$ cat src/rtl/ip_seq_pkg.sv
// Shared types and constants for the instruction-pointer sequencer.
package ip_seq_pkg;

   localparam int unsigned ADDR_W          = 8;
   localparam int unsigned STACK_DEPTH_DEF = 4;

   localparam logic OPSEL_INC  = 1'b0;
   localparam logic OPSEL_LOAD = 1'b1;

   typedef logic [ADDR_W-1:0] addr_t;

   typedef enum logic [2:0] {
      ST_IDLE   = 3'd0,
      ST_FETCH  = 3'd1,
      ST_EXEC   = 3'd2,
      ST_UPDATE = 3'd3,
      ST_HALT   = 3'd4
   } state_t;

   // 8-bit wrap-around successor address.
   function automatic addr_t next_addr(input addr_t a);
      return a + addr_t'(1);
   endfunction

endpackage

$ cat src/rtl/ip_sequencer_ret_stack.sv
// Return-address LIFO: one push or pop per cycle, top is the most recent entry.
module ret_stack
   import ip_seq_pkg::*;
#(
   parameter int unsigned DEPTH = STACK_DEPTH_DEF
) (
   input  logic  clk,
   input  logic  rst_n,
   input  logic  push,
   input  logic  pop,
   input  addr_t din,
   output addr_t top,
   output logic  full,
   output logic  empty
);

   localparam int unsigned IW   = (DEPTH > 1) ? $clog2(DEPTH) : 1;
   localparam int unsigned SP_W = IW + 1;

   logic [SP_W-1:0] sp;
   addr_t           mem [DEPTH];
   logic [IW-1:0]   wr_idx;
   logic [IW-1:0]   rd_idx;

   assign wr_idx = sp[IW-1:0];
   assign rd_idx = IW'(sp - SP_W'(1));
   assign full   = (sp == SP_W'(DEPTH));
   assign empty  = (sp == '0);
   assign top    = empty ? '0 : mem[rd_idx];

   // Stack pointer and storage; pop wins if both are requested.
   always_ff @(posedge clk or negedge rst_n) begin
      if (!rst_n) begin
         sp <= '0;
         for (int unsigned i = 0; i < DEPTH; i++) begin
            mem[i] <= '0;
         end
      end else if (pop && !empty) begin
         sp <= sp - SP_W'(1);
      end else if (push && !full) begin
         mem[wr_idx] <= din;
         sp          <= sp + SP_W'(1);
      end
   end

endmodule

$ cat src/rtl/ip_sequencer.sv
// Instruction-pointer sequencer: fetch handshake, branch/call/return decision,
// IP register update strobe and return-address stack with fault halting.
module ip_sequencer
   import ip_seq_pkg::*;
#(
   parameter int unsigned STACK_DEPTH = STACK_DEPTH_DEF
) (
   input  logic       clk,
   input  logic       rst_n,
   input  logic       run,
   output logic       mem_req,
   input  logic       mem_ready,
   output logic       instr_valid,
   input  logic       dec_done,
   input  logic       br_take,
   input  logic [7:0] br_target,
   input  logic       call,
   input  logic       ret,
   input  logic [7:0] ip_cur,
   output logic       ip_enable,
   output logic       ip_opsel,
   output logic [7:0] ip_load,
   output logic       halted,
   output logic       stk_ovf,
   output logic       stk_unf
);

   state_t state;
   state_t state_nxt;

   logic  accept;
   logic  exec_done;
   logic  sel_ret;
   logic  sel_call;
   logic  sel_br;
   logic  ovf_hit;
   logic  unf_hit;
   logic  stk_full;
   logic  stk_empty;
   addr_t stk_top;

   logic  dec_opsel;
   addr_t dec_load;

   logic  mem_req_d;
   logic  instr_valid_d;
   logic  ip_enable_d;
   logic  ip_opsel_d;
   addr_t ip_load_d;
   logic  halted_d;
   logic  stk_ovf_d;
   logic  stk_unf_d;

   assign accept    = (state == ST_FETCH) && mem_req && mem_ready;
   assign exec_done = (state == ST_EXEC) && dec_done;
   assign sel_ret   = exec_done && ret;
   assign sel_call  = exec_done && !ret && call;
   assign sel_br    = exec_done && !ret && !call && br_take;
   assign ovf_hit   = sel_call && stk_full;
   assign unf_hit   = sel_ret && stk_empty;

   ret_stack #(
      .DEPTH (STACK_DEPTH)
   ) u_stack (
      .clk   (clk),
      .rst_n (rst_n),
      .push  (sel_call && !stk_full),
      .pop   (sel_ret && !stk_empty),
      .din   (next_addr(ip_cur)),
      .top   (stk_top),
      .full  (stk_full),
      .empty (stk_empty)
   );

   // State register.
   always_ff @(posedge clk or negedge rst_n) begin
      if (!rst_n) begin
         state <= ST_IDLE;
      end else begin
         state <= state_nxt;
      end
   end

   // Next-state selection; stack faults divert EXEC straight to HALT.
   always_comb begin
      state_nxt = state;
      unique case (state)
         ST_IDLE:   state_nxt = run ? ST_FETCH : ST_IDLE;
         ST_FETCH:  state_nxt = accept ? ST_EXEC : ST_FETCH;
         ST_EXEC: begin
            if (dec_done) begin
               state_nxt = (ovf_hit || unf_hit) ? ST_HALT : ST_UPDATE;
            end
         end
         ST_UPDATE: state_nxt = run ? ST_FETCH : ST_IDLE;
         ST_HALT:   state_nxt = ST_HALT;
         default:   state_nxt = ST_IDLE;
      endcase
   end

   // Latch the winning decision when the decoder reports completion.
   always_ff @(posedge clk or negedge rst_n) begin
      if (!rst_n) begin
         dec_opsel <= OPSEL_INC;
         dec_load  <= '0;
      end else if (exec_done) begin
         dec_opsel <= (sel_ret || sel_call || sel_br) ? OPSEL_LOAD : OPSEL_INC;
         if (sel_ret) begin
            dec_load <= stk_top;
         end else if (sel_call || sel_br) begin
            dec_load <= br_target;
         end else begin
            dec_load <= '0;
         end
      end
   end

   // Output next values. Outputs lag the state by one register stage, so
   // ip_enable lands one cycle after UPDATE is entered and a re-fetch from
   // UPDATE only raises mem_req once the IP register has taken the new value;
   // mem_req is cleared on the accepting edge to avoid an extra request cycle.
   always_comb begin
      mem_req_d     = (state == ST_FETCH) && !accept;
      instr_valid_d = accept;
      ip_enable_d   = (state == ST_UPDATE);
      ip_opsel_d    = ip_opsel;
      ip_load_d     = ip_load;
      if (state == ST_UPDATE) begin
         ip_opsel_d = dec_opsel;
         ip_load_d  = dec_load;
      end
      halted_d  = (state_nxt == ST_HALT);
      stk_ovf_d = stk_ovf || ovf_hit;
      stk_unf_d = stk_unf || unf_hit;
   end

   // Output register.
   always_ff @(posedge clk or negedge rst_n) begin
      if (!rst_n) begin
         mem_req     <= 1'b0;
         instr_valid <= 1'b0;
         ip_enable   <= 1'b0;
         ip_opsel    <= 1'b0;
         ip_load     <= '0;
         halted      <= 1'b0;
         stk_ovf     <= 1'b0;
         stk_unf     <= 1'b0;
      end else begin
         mem_req     <= mem_req_d;
         instr_valid <= instr_valid_d;
         ip_enable   <= ip_enable_d;
         ip_opsel    <= ip_opsel_d;
         ip_load     <= ip_load_d;
         halted      <= halted_d;
         stk_ovf     <= stk_ovf_d;
         stk_unf     <= stk_unf_d;
      end
   end

endmodule
$ cat config.mk
export PLATFORM = asap7
export DESIGN_NAME = ip_sequencer
export DESIGN_NICKNAME = d
export VERILOG_FILES = /design/src/rtl/ip_seq_pkg.sv /design/src/rtl/ip_sequencer_ret_stack.sv /design/src/rtl/ip_sequencer.sv
export SDC_FILE = /design/constraint.sdc
export NUM_CORES = 1
export LEC_CHECK = 0
export BUFFER_PORTS_ARGS = -buffer_cell BUFx2_ASAP7_75t_R
export CORE_MARGIN = 0.5
export CORE_UTILIZATION = 59
export CORNER = WC
export CTS_CLUSTER_DIAMETER = 25
export CTS_CLUSTER_SIZE = 25
export DETAILED_ROUTE_END_ITERATION = 7
export PLACE_DENSITY_LB_ADDON = 0.05
export SYNTH_ARGS = -nofsm -noshare
export SYNTH_HDL_FRONTEND = slang
export SYNTH_SLANG_ARGS = --single-unit
$ cat constraint.sdc
# times in ps, capacitances in fF
create_clock -name clk -period 510 [get_ports clk]
set_input_delay 102 -clock clk [delete_from_list [all_inputs] [get_ports clk]]
set_output_delay 102 -clock clk [all_outputs]
set_load 2 [all_outputs]
==> impl_results.rst, run 1 <==
.. list-table::
   :header-rows: 1

   * - Metric
     - Value
   * - Detailed placement HPWL
     - 652 um
   * - Top FF cell, synth
     - DFFASRHQNx1
   * - Number of diodes added for antenna fixing
     - 0
   * - IO Count
     - 39
   * - Clock root buffer
     - BUFx2
   * - Pwr/cell area
     - 2940 nW/um2
   * - Share of the synthesized area in compound gates (AO/OA/AOI/OAI)
     - 22.5%
   * - Via count of the first global-routing pass
     - 3000
   * - Highest ir drop seen on vdd
     - 1.06 mV
   * - Die boundary height
     - 10.1 um
   * - Fraction of layout instances using a drive strength above 1
     - 31.2%
   * - RSZ-0062 raised after global routing
     - no
   * - Total clock buffers created by CTS
     - 9
   * - Result of the run
     - complete, no violations
   * - DRC errors left
     - 0
   * - Area Growth Syn to Fin
     - 16.2%
   * - Fmax
     - 2.28 GHz
   * - Number of unique standard cell types used by synthesis
     - 29
   * - Fin Hold WS
     - 20.9 ps
   * - Post-synthesis instance area
     - 48.8 um2
   * - Post-DRT Antenna Nets
     - 0
   * - Leakage power total
     - 0.593 uW
   * - Number of gates resized after CTS
     - 0
   * - Internal power
     - 116 uW
   * - Total core area
     - 80.4 um2
   * - Area share of fa/ha/maj cells after synthesis
     - 0%
   * - Setup total negative slack
     - 0 ps
   * - Worst reg2reg endpoint
     - u_stack.mem[23]$_DFFE_PN0P_
   * - Wirelength per Cell
     - 1.69 um
   * - Slew headroom
     - 49.1%
   * - Worst clock skew on the final layout
     - 8.47 ps
   * - GRT Overall Usage
     - 11.2%
   * - Share of the clock period used by the worst path
     - 86.1%
   * - Synth top area share
     - 47.4%
   * - Most common library cells after synthesis
     - DFFASRHQNx1, NAND2x1, INVx1
   * - Last weighted congestion value of the routability-driven placer
     - 0.547
   * - Count of hold buffers inserted by post-cts repair
     - 0
   * - R2R depth
     - 4
   * - Worst setup path class
     - reg2reg
   * - Die W
     - 10.1 um
   * - Share of synthesized registers carrying an async set or reset
     - 100%
   * - Final wirelength
     - 859 um
   * - Worst Setup End Kind
     - register
   * - Min cycle time layout
     - 439 ps
   * - Floorplan die area
     - 102 um2
   * - Number of vias per cell after detailed routing
     - 6.53
   * - Clk slew on worst S/H paths
     - 50 ps
   * - Max-slew violations
     - 0
   * - Combinational share of power
     - 9.7%
   * - Worst Path Arrival
     - 503 ps
   * - CTS tree
     - built
   * - Bufs on Longest Clock Path
     - 2
   * - Slew of the pin with the lowest slew margin
     - 163 ps
   * - Simple-gate portion of the synthesized area
     - 19.4%
   * - Dominant combinational cell family by area after synthesis
     - compound AO/OA/AOI/OAI gates
   * - Starting density of the core
     - 60.7%
   * - Reg2Reg Setup Slack
     - 71 ps
   * - Max-capacitance violation count
     - 0
   * - Largest cells by area after synthesis
     - DFFASRHQNx1, NAND2x1, OA21x2
   * - Reg-to-reg startpoint
     - u_stack.sp[1]$_DFFE_PN0P_
   * - Startpoint class of the critical path
     - register
   * - Synthesis warning total
     - 1
   * - Sequential element share of the synthesized area
     - 47.4%
   * - Required time at the endpoint of the critical path
     - 574 ps
   * - Post-synthesis instance total
     - 337
   * - TritonCTS Sinks
     - 61
   * - Cell taking the most area after synthesis
     - DFFASRHQNx1
   * - Global-route wire length before repair
     - 1410 um
   * - 1st-iter DRT viols
     - 74
   * - Layout net count
     - 462
   * - Total congestion overflow
     - 0
   * - Switching share of power
     - 30.0%
   * - Number of hold-slack violations in the final timing report
     - 0
   * - Port bufs
     - 38
   * - Maximum fanout along the worst path
     - 14
   * - DRT Pass-1 Iters
     - 4
   * - Worst-skew pair later-pin latency
     - 93 ps
   * - Share of total power in the clock network
     - 42.4%
   * - Number of standard-cell rows in the floorplan
     - 33
   * - Most frequent cell after synthesis
     - DFFASRHQNx1
   * - Setup slack after layout
     - 71.0 ps
   * - Final count of negative-setup-slack endpoints
     - 0
   * - Worst slack at placement
     - 85.5 ps
   * - H-tree lvl count
     - 3
   * - Via count
     - 3317
   * - Post-CTS Setup Bufs
     - 0
   * - Reported net switching power
     - 50.0 uW
   * - Worst min-delay path category
     - in2async
   * - Syn avg cell area
     - 0.145 um2
   * - Flip-flop and latch count after synthesis
     - 61
   * - Xor-xnor portion of the synthesized cell area
     - 2.96%
   * - Fraction of power consumed by sequential logic
     - 47.9%
   * - Largest net degree at the start of global routing
     - 35
[per-layer routing]
metal	part of all wire [%]	up-vias	GRT usage [%]	wire [um]
M7	0	-	0	0
M2	36	1822	25.5	309
M3	54	191	23.9	462
M4	7.9	30	2.15	68
M1	-	1274	-	-
M5	2.1	0	3.12	18
M6	0	0	0	0
[cells by family after synthesis]
kind of cell / count (synthesis)
XOR/XNOR: 9
AO/OA/AOI/OAI: 103
AND/OR/NAND/NOR: 100
flip-flops: 61
buffers and inverters: 63
other: 1
[layout make-up]
class,count,area [um2]
Inverter,42,1.85
Tie cell,61,2.67
Clock buffer,12,1.18
Timing Repair Buffer,51,3.85
Sequential cell,61,23.1
Multi-Input combinational cell,212,21.8
Tap cell,66,1.92
Clock inverter,3,0.233
Fill cell,430,23.7
[how the worst max path moves through the flow]
stage / from / endpoint / cells past startpoint
after floorplan: ret / u_stack.mem[7]$_DFFE_PN0P_ / 6
after detailed placement: u_stack.sp[1]$_DFFE_PN0P_ / u_stack.mem[23]$_DFFE_PN0P_ / 4
after global placement: state[0]$_DFF_PN0_ / u_stack.mem[23]$_DFFE_PN0P_ / 5
after global routing: u_stack.sp[1]$_DFFE_PN0P_ / u_stack.mem[23]$_DFFE_PN0P_ / 4
final: u_stack.sp[1]$_DFFE_PN0P_ / u_stack.mem[23]$_DFFE_PN0P_ / 4
after CTS: u_stack.sp[1]$_DFFE_PN0P_ / u_stack.mem[23]$_DFFE_PN0P_ / 4
[state kept, by name (all words and copies together), names as in the netlist]
| register | cells |
|---|---|
| u_stack.mem | 32 |
| dec_load | 8 |
| ip_load | 8 |
| u_stack.sp | 3 |
| state | 2 |
| dec_opsel | 1 |
| halted | 1 |
| instr_valid | 1 |
| ip_enable | 1 |
| ip_opsel | 1 |
| mem_req | 1 |
| stk_ovf | 1 |
| stk_unf | 1 |
[power by group through the flow]
stage | Combinational [uW] | Clock [uW] | Sequential [uW]
after floorplan | 9.81 | 0 | 82.2
after global placement | 15.8 | 0 | 82.4
after detailed placement | 15.9 | 0 | 82.5
after CTS | 15.9 | 70.8 | 79.9
after global routing | 17.0 | 74.9 | 79.9
final | 16.1 | 70.7 | 79.8
[critical path, cell delays in order, from the launching register on]
cell and delay, ps:
DFFASRHQNx1 160, INVx1 52, NOR2x1 59, NAND2x1 81
OA21x2 57
[stage by stage]
stage	utilization, %	power (uW)	cells	instance area, um2
final	70.5	167	508	56.7
after global routing	70.5	172	508	56.7
after CTS	70.5	167	508	56.7
after detailed placement	68.8	98.3	493	55.3
after global placement	68.8	98.2	493	55.3
after floorplan	-	92.1	397	51.4
[cell usage in the layout (no fill, tap or decap), types with 2 or more instances in the layout]
master and n:
TIEHIx1 61, AND5x2 2, OR3x1 5, BUFx2 57, AND2x2 4, DFFASRHQNx1 61, OA211x2 18, NAND2x1 45
AND3x1 29, AND5x1 3, AOI21x1 25, OR2x2 2, NOR2x1 3, XNOR2x2 8, OA21x2 35, AND4x1 3
BUFx8 3, INVx1 41, INVx3 2, AO21x1 22, OR4x1 2
(Power assumes the default switching activity.)
==> inputs of run 2 (changes only) <==
--- a/config.mk
+++ b/config.mk
@@ -6,7 +6,7 @@
 export NUM_CORES = 1
 export LEC_CHECK = 0
 export BUFFER_PORTS_ARGS = -buffer_cell BUFx2_ASAP7_75t_R
-export CORE_MARGIN = 0.5
+export CORE_MARGIN = 1.2
 export CORE_UTILIZATION = 59
 export CORNER = WC
 export CTS_CLUSTER_DIAMETER = 25
==> run 2 against run 1 <==
  * Sequential cell count did not move
  * Combinational power barely moved
  * Sequential share of layout area rose by 0.063 points
  * Wire length rose by 0.47%
  * Register-to-register slack got worse by 14 ps
  * Final cell count did not move
  * Clock-buffer cell count did not move
  * Critical path depth rose by 1
  * Clock power rose by 5.2%
  * Highest routed layer unchanged
==> impl_results.rst, run 2 (synthesis results as in run 1) <==
.. list-table::
   :header-rows: 1

   * - Metric
     - Value
   * - Slew headroom
     - 23.1% (was 49.1%)
   * - Fraction of power consumed by sequential logic
     - 46.9% (was 47.9%)
   * - Worst-skew pair later-pin latency
     - 97 ps (was 93 ps)
   * - Number of standard-cell rows in the floorplan
     - 33 (unchanged)
   * - Number of vias per cell after detailed routing
     - 6.54 (was 6.53)
   * - RSZ-0062 raised after global routing
     - no (unchanged)
   * - Worst min-delay path category
     - in2async (unchanged)
   * - Clock root buffer
     - BUFx2 (unchanged)
   * - Worst Setup End Kind
     - register (unchanged)
   * - Floorplan die area
     - 132 um2 (was 102 um2)
   * - Leakage power total
     - 0.588 uW (was 0.593 uW)
   * - Share of total power in the clock network
     - 43.7% (was 42.4%)
   * - Largest registers in the final layout
     - u_stack.mem x32, dec_load x8, ip_load x8 (unchanged)
   * - Number of diodes added for antenna fixing
     - 0 (unchanged)
   * - DRC errors left
     - 0 (unchanged)
   * - Layout net count
     - 461 (was 462)
   * - 1st-iter DRT viols
     - 93 (was 74)
   * - Internal power
     - 116 uW (about the same)
   * - Share of the clock period used by the worst path
     - 88.8% (was 86.1%)
   * - Total clock buffers created by CTS
     - 9 (unchanged)
   * - Bufs on Longest Clock Path
     - 2 (unchanged)
   * - Reported net switching power
     - 53.4 uW (was 50.0 uW)
   * - DRT Pass-1 Iters
     - 3 (was 4)
   * - Die W
     - 11.5 um (was 10.1 um)
   * - Post-DRT Antenna Nets
     - 0 (unchanged)
   * - Last weighted congestion value of the routability-driven placer
     - 0.559 (was 0.547)
   * - Startpoint class of the critical path
     - register (unchanged)
   * - IO Count
     - 39 (unchanged)
   * - Worst Path Arrival
     - 523 ps (was 503 ps)
   * - Combinational share of power
     - 9.3% (was 9.7%)
   * - Via count
     - 3321 (was 3317)
   * - Port bufs
     - 38 (unchanged)
   * - Slew of the pin with the lowest slew margin
     - 246 ps (was 163 ps)
   * - Number of hold-slack violations in the final timing report
     - 0 (unchanged)
   * - Final count of negative-setup-slack endpoints
     - 0 (unchanged)
   * - Largest net degree at the start of global routing
     - 54 (was 35)
   * - Maximum fanout along the worst path
     - 23 (was 14)
   * - Clk slew on worst S/H paths
     - 55 ps (was 50 ps)
   * - TritonCTS Sinks
     - 61 (unchanged)
   * - Largest register FFs
     - 32 (unchanged)
   * - Max-capacitance violation count
     - 0 (unchanged)
   * - Total core area
     - 80.4 um2 (unchanged)
   * - Total congestion overflow
     - 0 (unchanged)
   * - Worst clock skew on the final layout
     - 9.68 ps (was 8.47 ps)
   * - CTS tree
     - built (unchanged)
   * - Number of inserted filler cells in the final layout
     - 455 (was 430)
   * - Highest ir drop seen on vdd
     - 0.910 mV (was 1.06 mV)
   * - Starting density of the core
     - 60.7% (unchanged)
   * - Largest register by flop count
     - u_stack.mem (unchanged)
   * - Number of placed cells counting well taps
     - 492 (was 493)
   * - GRT Overall Usage
     - 8.25% (was 11.2%)
   * - Area Growth Syn to Fin
     - 16.1% (was 16.2%)
   * - Commonest cells after routing, fill and taps aside
     - DFFASRHQNx1, TIEHIx1, BUFx2, NAND2x1, INVx1 (unchanged)
   * - Number of gates resized after CTS
     - 0 (unchanged)
   * - Wirelength per Cell
     - 1.70 um (was 1.69 um)
   * - Fin cells
     - 508 (unchanged)
   * - Worst setup path class
     - reg2reg (unchanged)
   * - Max-slew violations
     - 0 (unchanged)
   * - Required time at the endpoint of the critical path
     - 580 ps (was 574 ps)
   * - Detailed placement HPWL
     - 652 um (about the same)
   * - Die boundary height
     - 11.5 um (was 10.1 um)
   * - Switching share of power
     - 31.4% (was 30.0%)
   * - Min cycle time layout
     - 453 ps (was 439 ps)
   * - Count of hold buffers inserted by post-cts repair
     - 0 (unchanged)
   * - Global-route wire length before repair
     - 1430 um (was 1410 um)
   * - Setup total negative slack
     - 0 ps (unchanged)
   * - Post-CTS Setup Bufs
     - 0 (unchanged)
   * - Fmax
     - 2.21 GHz (was 2.28 GHz)
   * - Pwr/cell area
     - 3010 nW/um2 (was 2940 nW/um2)
   * - H-tree lvl count
     - 3 (unchanged)
   * - Fraction of layout instances using a drive strength above 1
     - 31.2% (unchanged)
   * - Final wirelength
     - 863 um (was 859 um)
   * - Result of the run
     - complete, no violations (unchanged)
   * - Via count of the first global-routing pass
     - 2972 (was 3000)
==> run 2: cell types whose count changed in the layout (fill, tap and decap cells not counted) <==
cell	change
BUFx3	+2
INVx5	+1
BUFx8	-3
BUFx6f	-1
BUFx5	-1
INVx4	+1
INVx3	-1
BUFx10	+2
==> run 2: critical path, stage by stage (launching register included) <==
cell and delay [ps]:
DFFASRHQNx1 117, AND2x4 48, AND5x2 116, BUFx3 74
AO21x1 34, OA21x2 32
==> run 2: worst paths after layout <==
check / end / cells past startpoint / slack (ps) / from
setup / recovery: u_stack.mem[22]$_DFFE_PN0P_ / 5 / 57 / state[0]$_DFF_PN0_
hold / removal: ip_load[2]$_DFFE_PN0P_ / 1 / 33 / rst_n
setup reg to reg: u_stack.mem[22]$_DFFE_PN0P_ / 5 / 57 / state[0]$_DFF_PN0_
hold reg to reg: u_stack.mem[28]$_DFFE_PN0P_ / 1 / 83 / u_stack.mem[28]$_DFFE_PN0P_
max in group asynchronous: dec_load[3]$_DFFE_PN0P_ / 2 / 329 / rst_n
min in group clk: instr_valid$_DFF_PN0_ / 2 / 38 / mem_ready
==> run 2: area by class of cell <==
type	count	area [um2]	area share, %
timing repair buffer	50	3.69	6.52
clock buffer	12	1.14	2.01
clock inverter	4	0.350	0.618
tie	61	2.67	4.72
tap	66	1.92	3.40
inverter	42	1.85	3.27
sequential	61	23.1	40.9
multi-input combinational	212	21.8	38.6
==> run 2: power by group through the flow <==
stage	clock, uW	sequential (uW)	combinational, uW
global placement	0	82.5	15.6
global route	78.8	79.9	16.9
floorplan	0	82.2	9.81
CTS	74.9	79.8	15.7
detailed placement	0	82.5	15.7
finish	74.4	79.8	15.9
==> run 2: metal layers <==
layer / up-vias / global-route usage, % / wire, um
M7: - / 0 / 0
M6: 0 / 0 / 0
M5: 0 / 2.66 / 30
M4: 30 / 2.72 / 76
M3: 189 / 16.4 / 433
M2: 1829 / 18.8 / 321
M1: 1273 / - / -
==> run 2: stage by stage <==
| step | cell area [um2] | power (uW) | utilization [%] | hold slack (ps) | setup slack [ps] |
|---|---|---|---|---|---|
| 3_3_place_gp | 55.1 | 98.1 | 68.6 | 84.4 | 77.8 |
| 4_1_cts | 56.6 | 170 | 70.4 | 36.2 | 64.0 |
| 5_1_grt | 56.6 | 176 | 70.4 | 32.1 | 46.0 |
| 3_5_place_dp | 55.1 | 98.2 | 68.6 | 84.5 | 72.1 |
| 2_1_floorplan | 51.4 | 92.1 | - | 73.8 | 129 |
| 6_report | 56.6 | 170 | 70.4 | 33.2 | 56.9 |
==> inputs of run 3 (changes only) <==
--- a/config.mk
+++ b/config.mk
@@ -5,6 +5,7 @@
 export SDC_FILE = /design/constraint.sdc
 export NUM_CORES = 1
 export LEC_CHECK = 0
+export ABC_AREA = 1
 export BUFFER_PORTS_ARGS = -buffer_cell BUFx2_ASAP7_75t_R
 export CORE_MARGIN = 1.2
 export CORE_UTILIZATION = 59
==> run 3 against run 2 <==
  * Combinational power increased to 10 times the previous value
  * Critical endpoint is now u_stack.mem[11]$_DFFE_PN0P_
  * Worst setup slack worse by 27 ps
  * Largest cell class unchanged
  * Sequential cell count unchanged
  * Highest routed layer unchanged
  * Largest power group unchanged
==> impl_results.rst, run 3 <==
.. list-table::
   :header-rows: 1

   * - Metric
     - Value
   * - CTS tree
     - built (unchanged)
   * - IO Count
     - 39 (unchanged)
   * - Synth top area share
     - 47.9% (was 47.4%)
   * - Routed wl M3
     - 375 um (was 433 um)
   * - Reg-to-reg startpoint
     - halted$_DFF_PN0_ (was state[0]$_DFF_PN0_)
   * - Summed area of non-filler cells in the final layout
     - 56.9 um2 (was 56.6 um2)
   * - Required time at the endpoint of the critical path
     - 595 ps (was 580 ps)
   * - DRT Pass-1 Iters
     - 3 (unchanged)
   * - Routing usage on M4
     - 2.27% (was 2.72%)
   * - Global-route wire length before repair
     - 1280 um (was 1430 um)
   * - Largest register FFs
     - 32 (unchanged)
   * - Instance area at placement
     - 55.2 um2 (was 55.1 um2)
   * - Worst min-delay path category
     - in2reg (was in2async)
   * - Wl on M2
     - 288 um (was 321 um)
   * - Sequential Area
     - 23.1 um2 (unchanged)
   * - Flip-flop and latch count after synthesis
     - 61 (unchanged)
   * - Max-capacitance violation count
     - 0 (unchanged)
   * - Hold depth
     - 2
   * - Clk slew on worst S/H paths
     - 51 ps (was 55 ps)
   * - Wirelength per Cell
     - 1.52 um (was 1.70 um)
   * - Highest ir drop seen on vdd
     - 2.12 mV (was 0.910 mV)
   * - Number of standard-cell rows in the floorplan
     - 32 (was 33)
   * - Share of synthesized registers carrying an async set or reset
     - 100% (unchanged)
   * - Share of total power in the clock network
     - 20.0% (was 43.7%)
   * - Number of unique standard cell types used by synthesis
     - 27 (was 29)
   * - Worst-skew pair later-pin latency
     - 93 ps (was 97 ps)
   * - Leakage power total
     - 0.507 uW (was 0.588 uW)
   * - Post-synthesis instance total
     - 319 (was 337)
   * - Bufs on Longest Clock Path
     - 2 (unchanged)
   * - Multi-input combinational cell area
     - 22.0 um2 (was 21.8 um2)
   * - Total clock buffers created by CTS
     - 9 (unchanged)
   * - Die boundary height
     - 11.4 um (was 11.5 um)
   * - GR Util M3
     - 15.1% (was 16.4%)
   * - Combinational share of power
     - 39.2% (was 9.3%)
   * - Final wirelength
     - 752 um (was 863 um)
   * - Number of inserted filler cells in the final layout
     - 418 (was 455)
   * - Layout net count
     - 450 (was 461)
   * - Largest cells by area after synthesis
     - DFFASRHQNx1, NAND2x1, OAI21x1 (was DFFASRHQNx1, NAND2x1, OA21x2)
   * - Via count
     - 2930 (was 3321)
   * - Starting density of the core
     - 62.4% (was 60.7%)
   * - Largest registers in the final layout
     - u_stack.mem x32, dec_load x8, ip_load x8 (unchanged)
   * - Top FF cell, synth
     - DFFASRHQNx1 (unchanged)
   * - Number of hold-slack violations in the final timing report
     - 0 (unchanged)
   * - Total congestion overflow
     - 0 (unchanged)
   * - Fmax
     - 2.09 GHz (was 2.21 GHz)
   * - H-tree lvl count
     - 3 (unchanged)
   * - Startpoint class of the critical path
     - register (unchanged)
   * - Sequential element share of the synthesized area
     - 47.9% (was 47.4%)
   * - Last weighted congestion value of the routability-driven placer
     - 0.541 (was 0.559)
   * - Largest register by flop count
     - u_stack.mem (unchanged)
   * - Fraction of layout instances using a drive strength above 1
     - 21.6% (was 31.2%)
   * - Most Used Layer, Global Route
     - M2 (unchanged)
   * - Number of diodes added for antenna fixing
     - 0 (unchanged)
   * - Reg2Reg Setup Slack
     - 30 ps (was 57 ps)
   * - Post-DRT Antenna Nets
     - 0 (unchanged)
   * - Via count of the first global-routing pass
     - 2731 (was 2972)
   * - Critical path startpoint
     - halted$_DFF_PN0_ (was state[0]$_DFF_PN0_)
   * - Worst Setup End Kind
     - register (unchanged)
   * - Number of gates resized after CTS
     - 0 (unchanged)
   * - Switching share of power
     - 37.7% (was 31.4%)
   * - Setup slack after layout
     - 30.4 ps (was 56.9 ps)
   * - Reported net switching power
     - 157 uW (was 53.4 uW)
   * - Worst Path Arrival
     - 565 ps (was 523 ps)
   * - Area Growth Syn to Fin
     - 17.8% (was 16.1%)
   * - Share of the clock period used by the worst path
     - 94.0% (was 88.8%)
   * - Most frequent cell after synthesis
     - DFFASRHQNx1 (unchanged)
   * - Cell taking the most area after synthesis
     - DFFASRHQNx1 (unchanged)
   * - Max-slew violations
     - 0 (unchanged)
   * - RSZ-0062 raised after global routing
     - no (unchanged)
   * - Slew of the pin with the lowest slew margin
     - 202 ps (was 246 ps)
   * - Worst clock skew on the final layout
     - 9.01 ps (was 9.68 ps)
   * - Count of hold buffers inserted by post-cts repair
     - 0 (unchanged)
   * - Floorplan die area
     - 131 um2 (was 132 um2)
   * - Detailed placement HPWL
     - 579 um (was 652 um)
   * - Most common library cells after synthesis
     - DFFASRHQNx1, INVx1, NAND2x1 (was DFFASRHQNx1, NAND2x1, INVx1)
   * - Largest net degree at the start of global routing
     - 45 (was 54)
   * - R2R depth
     - 8 (was 5)
   * - Post-synthesis instance area
     - 48.3 um2 (was 48.8 um2)
   * - Power consumption
     - 416 uW (was 170 uW)
   * - End of the critical path
     - u_stack.mem[11]$_DFFE_PN0P_ (was u_stack.mem[22]$_DFFE_PN0P_)
   * - Global-route track usage on M2
     - 16.7% (was 18.8%)
   * - Setup total negative slack
     - 0 ps (unchanged)
   * - Maximum fanout along the worst path
     - 16 (was 23)
   * - DRC errors left
     - 0 (unchanged)
   * - Die W
     - 11.4 um (was 11.5 um)
   * - Total core area
     - 77.4 um2 (was 80.4 um2)
   * - 1st-iter DRT viols
     - 72 (was 93)
   * - Min cycle time layout
     - 480 ps (was 453 ps)
   * - Result of the run
     - complete, no violations (unchanged)
   * - Worst slack at placement
     - 38.7 ps (was 72.1 ps)
   * - Synthesis warning total
     - 1 (unchanged)
   * - Pwr/cell area
     - 7300 nW/um2 (was 3010 nW/um2)
   * - Final count of negative-setup-slack endpoints
     - 0 (unchanged)
   * - Worst reg2reg endpoint
     - u_stack.mem[11]$_DFFE_PN0P_ (was u_stack.mem[22]$_DFFE_PN0P_)
   * - Worst setup path class
     - reg2reg (unchanged)
   * - Fraction of power consumed by sequential logic
     - 40.9% (was 46.9%)
   * - Syn avg cell area
     - 0.151 um2 (was 0.145 um2)
   * - Slew headroom
     - 36.9% (was 23.1%)
   * - Number of vias per cell after detailed routing
     - 5.92 (was 6.54)
   * - TritonCTS Sinks
     - 61 (unchanged)
   * - Sum of M4 wire segment lengths after detailed routing
     - 69 um (was 76 um)
   * - Internal power
     - 258 uW (was 116 uW)
   * - Clock root buffer
     - BUFx2 (unchanged)
   * - GRT Overall Usage
     - 7.47% (was 8.25%)
   * - Port bufs
     - 38 (unchanged)
   * - Commonest cells after routing, fill and taps aside
     - DFFASRHQNx1, TIEHIx1, INVx1, BUFx2, NAND2x1 (was DFFASRHQNx1, TIEHIx1, BUFx2, NAND2x1, INVx1)
   * - Post-CTS Setup Bufs
     - 0 (unchanged)
run 3: layout make-up:
type,instances,area share (%)
inverters,52,4.07
repair buffers,43,5.61
tie cells,61,4.69
well taps,64,3.28
clock inverters,3,0.461
clock buffers,13,2.59
multi-input cells,198,38.7
flip-flops and latches,61,40.6
run 3: power by group through the flow:
stage	clock (uW)	sequential, uW	combinational (uW)
after floorplan	0	171	137
after global placement	0	173	162
after detailed placement	0	173	164
after CTS	83.6	170	164
after global routing	87.3	172	174
final	82.9	170	163
run 3: worst max-delay path, cell delays in order, from the launching register on:
cell and delay (ps):
DFFASRHQNx1 122, INVx4 24, NOR2x2 27, NAND3x2 45
NOR2x2 38, NAND2x2 55, NOR2x2 85, NAND2x1 47
OAI21x1 24
run 3: how the worst min path moves through the flow:
stage	start	to	slack, ps
final	mem_ready	instr_valid$_DFF_PN0_	29
after global routing	mem_ready	instr_valid$_DFF_PN0_	22
after CTS	mem_ready	instr_valid$_DFF_PN0_	27
after detailed placement	stk_unf$_DFF_PN0_	stk_unf$_DFF_PN0_	81
after global placement	stk_unf$_DFF_PN0_	stk_unf$_DFF_PN0_	81
after floorplan	rst_n	dec_load[0]$_DFFE_PN0P_	74
run 3: through the flow:
stage / instances / hold slack [ps] / utilization (%)
global placement: 479 / 80.6 / 71.3
finish: 495 / 29.2 / 73.5
global route: 495 / 21.8 / 73.5
floorplan: 379 / 73.8 / -
CTS: 495 / 26.9 / 73.5
detailed placement: 479 / 80.5 / 71.3
run 3: per-layer routing:
| metal | share of wire [%] | vias to the layer above |
|---|---|---|
| M1 | - | 1163 |
| M2 | 38 | 1601 |
| M3 | 50 | 139 |
| M4 | 9.2 | 27 |
| M5 | 2.7 | 0 |
| M6 | 0 | 0 |
| M7 | 0 | - |
run 3: kinds of logic after synthesis:
group | count (synthesis) | share of synthesized area [%]
buffers and inverters | 59 | 6.46
other | 1 | 0.0906
AND/OR/NAND/NOR | 112 | 24.0
AO/OA/AOI/OAI | 78 | 18.9
XOR/XNOR | 8 | 2.66
flip-flops | 61 | 47.9
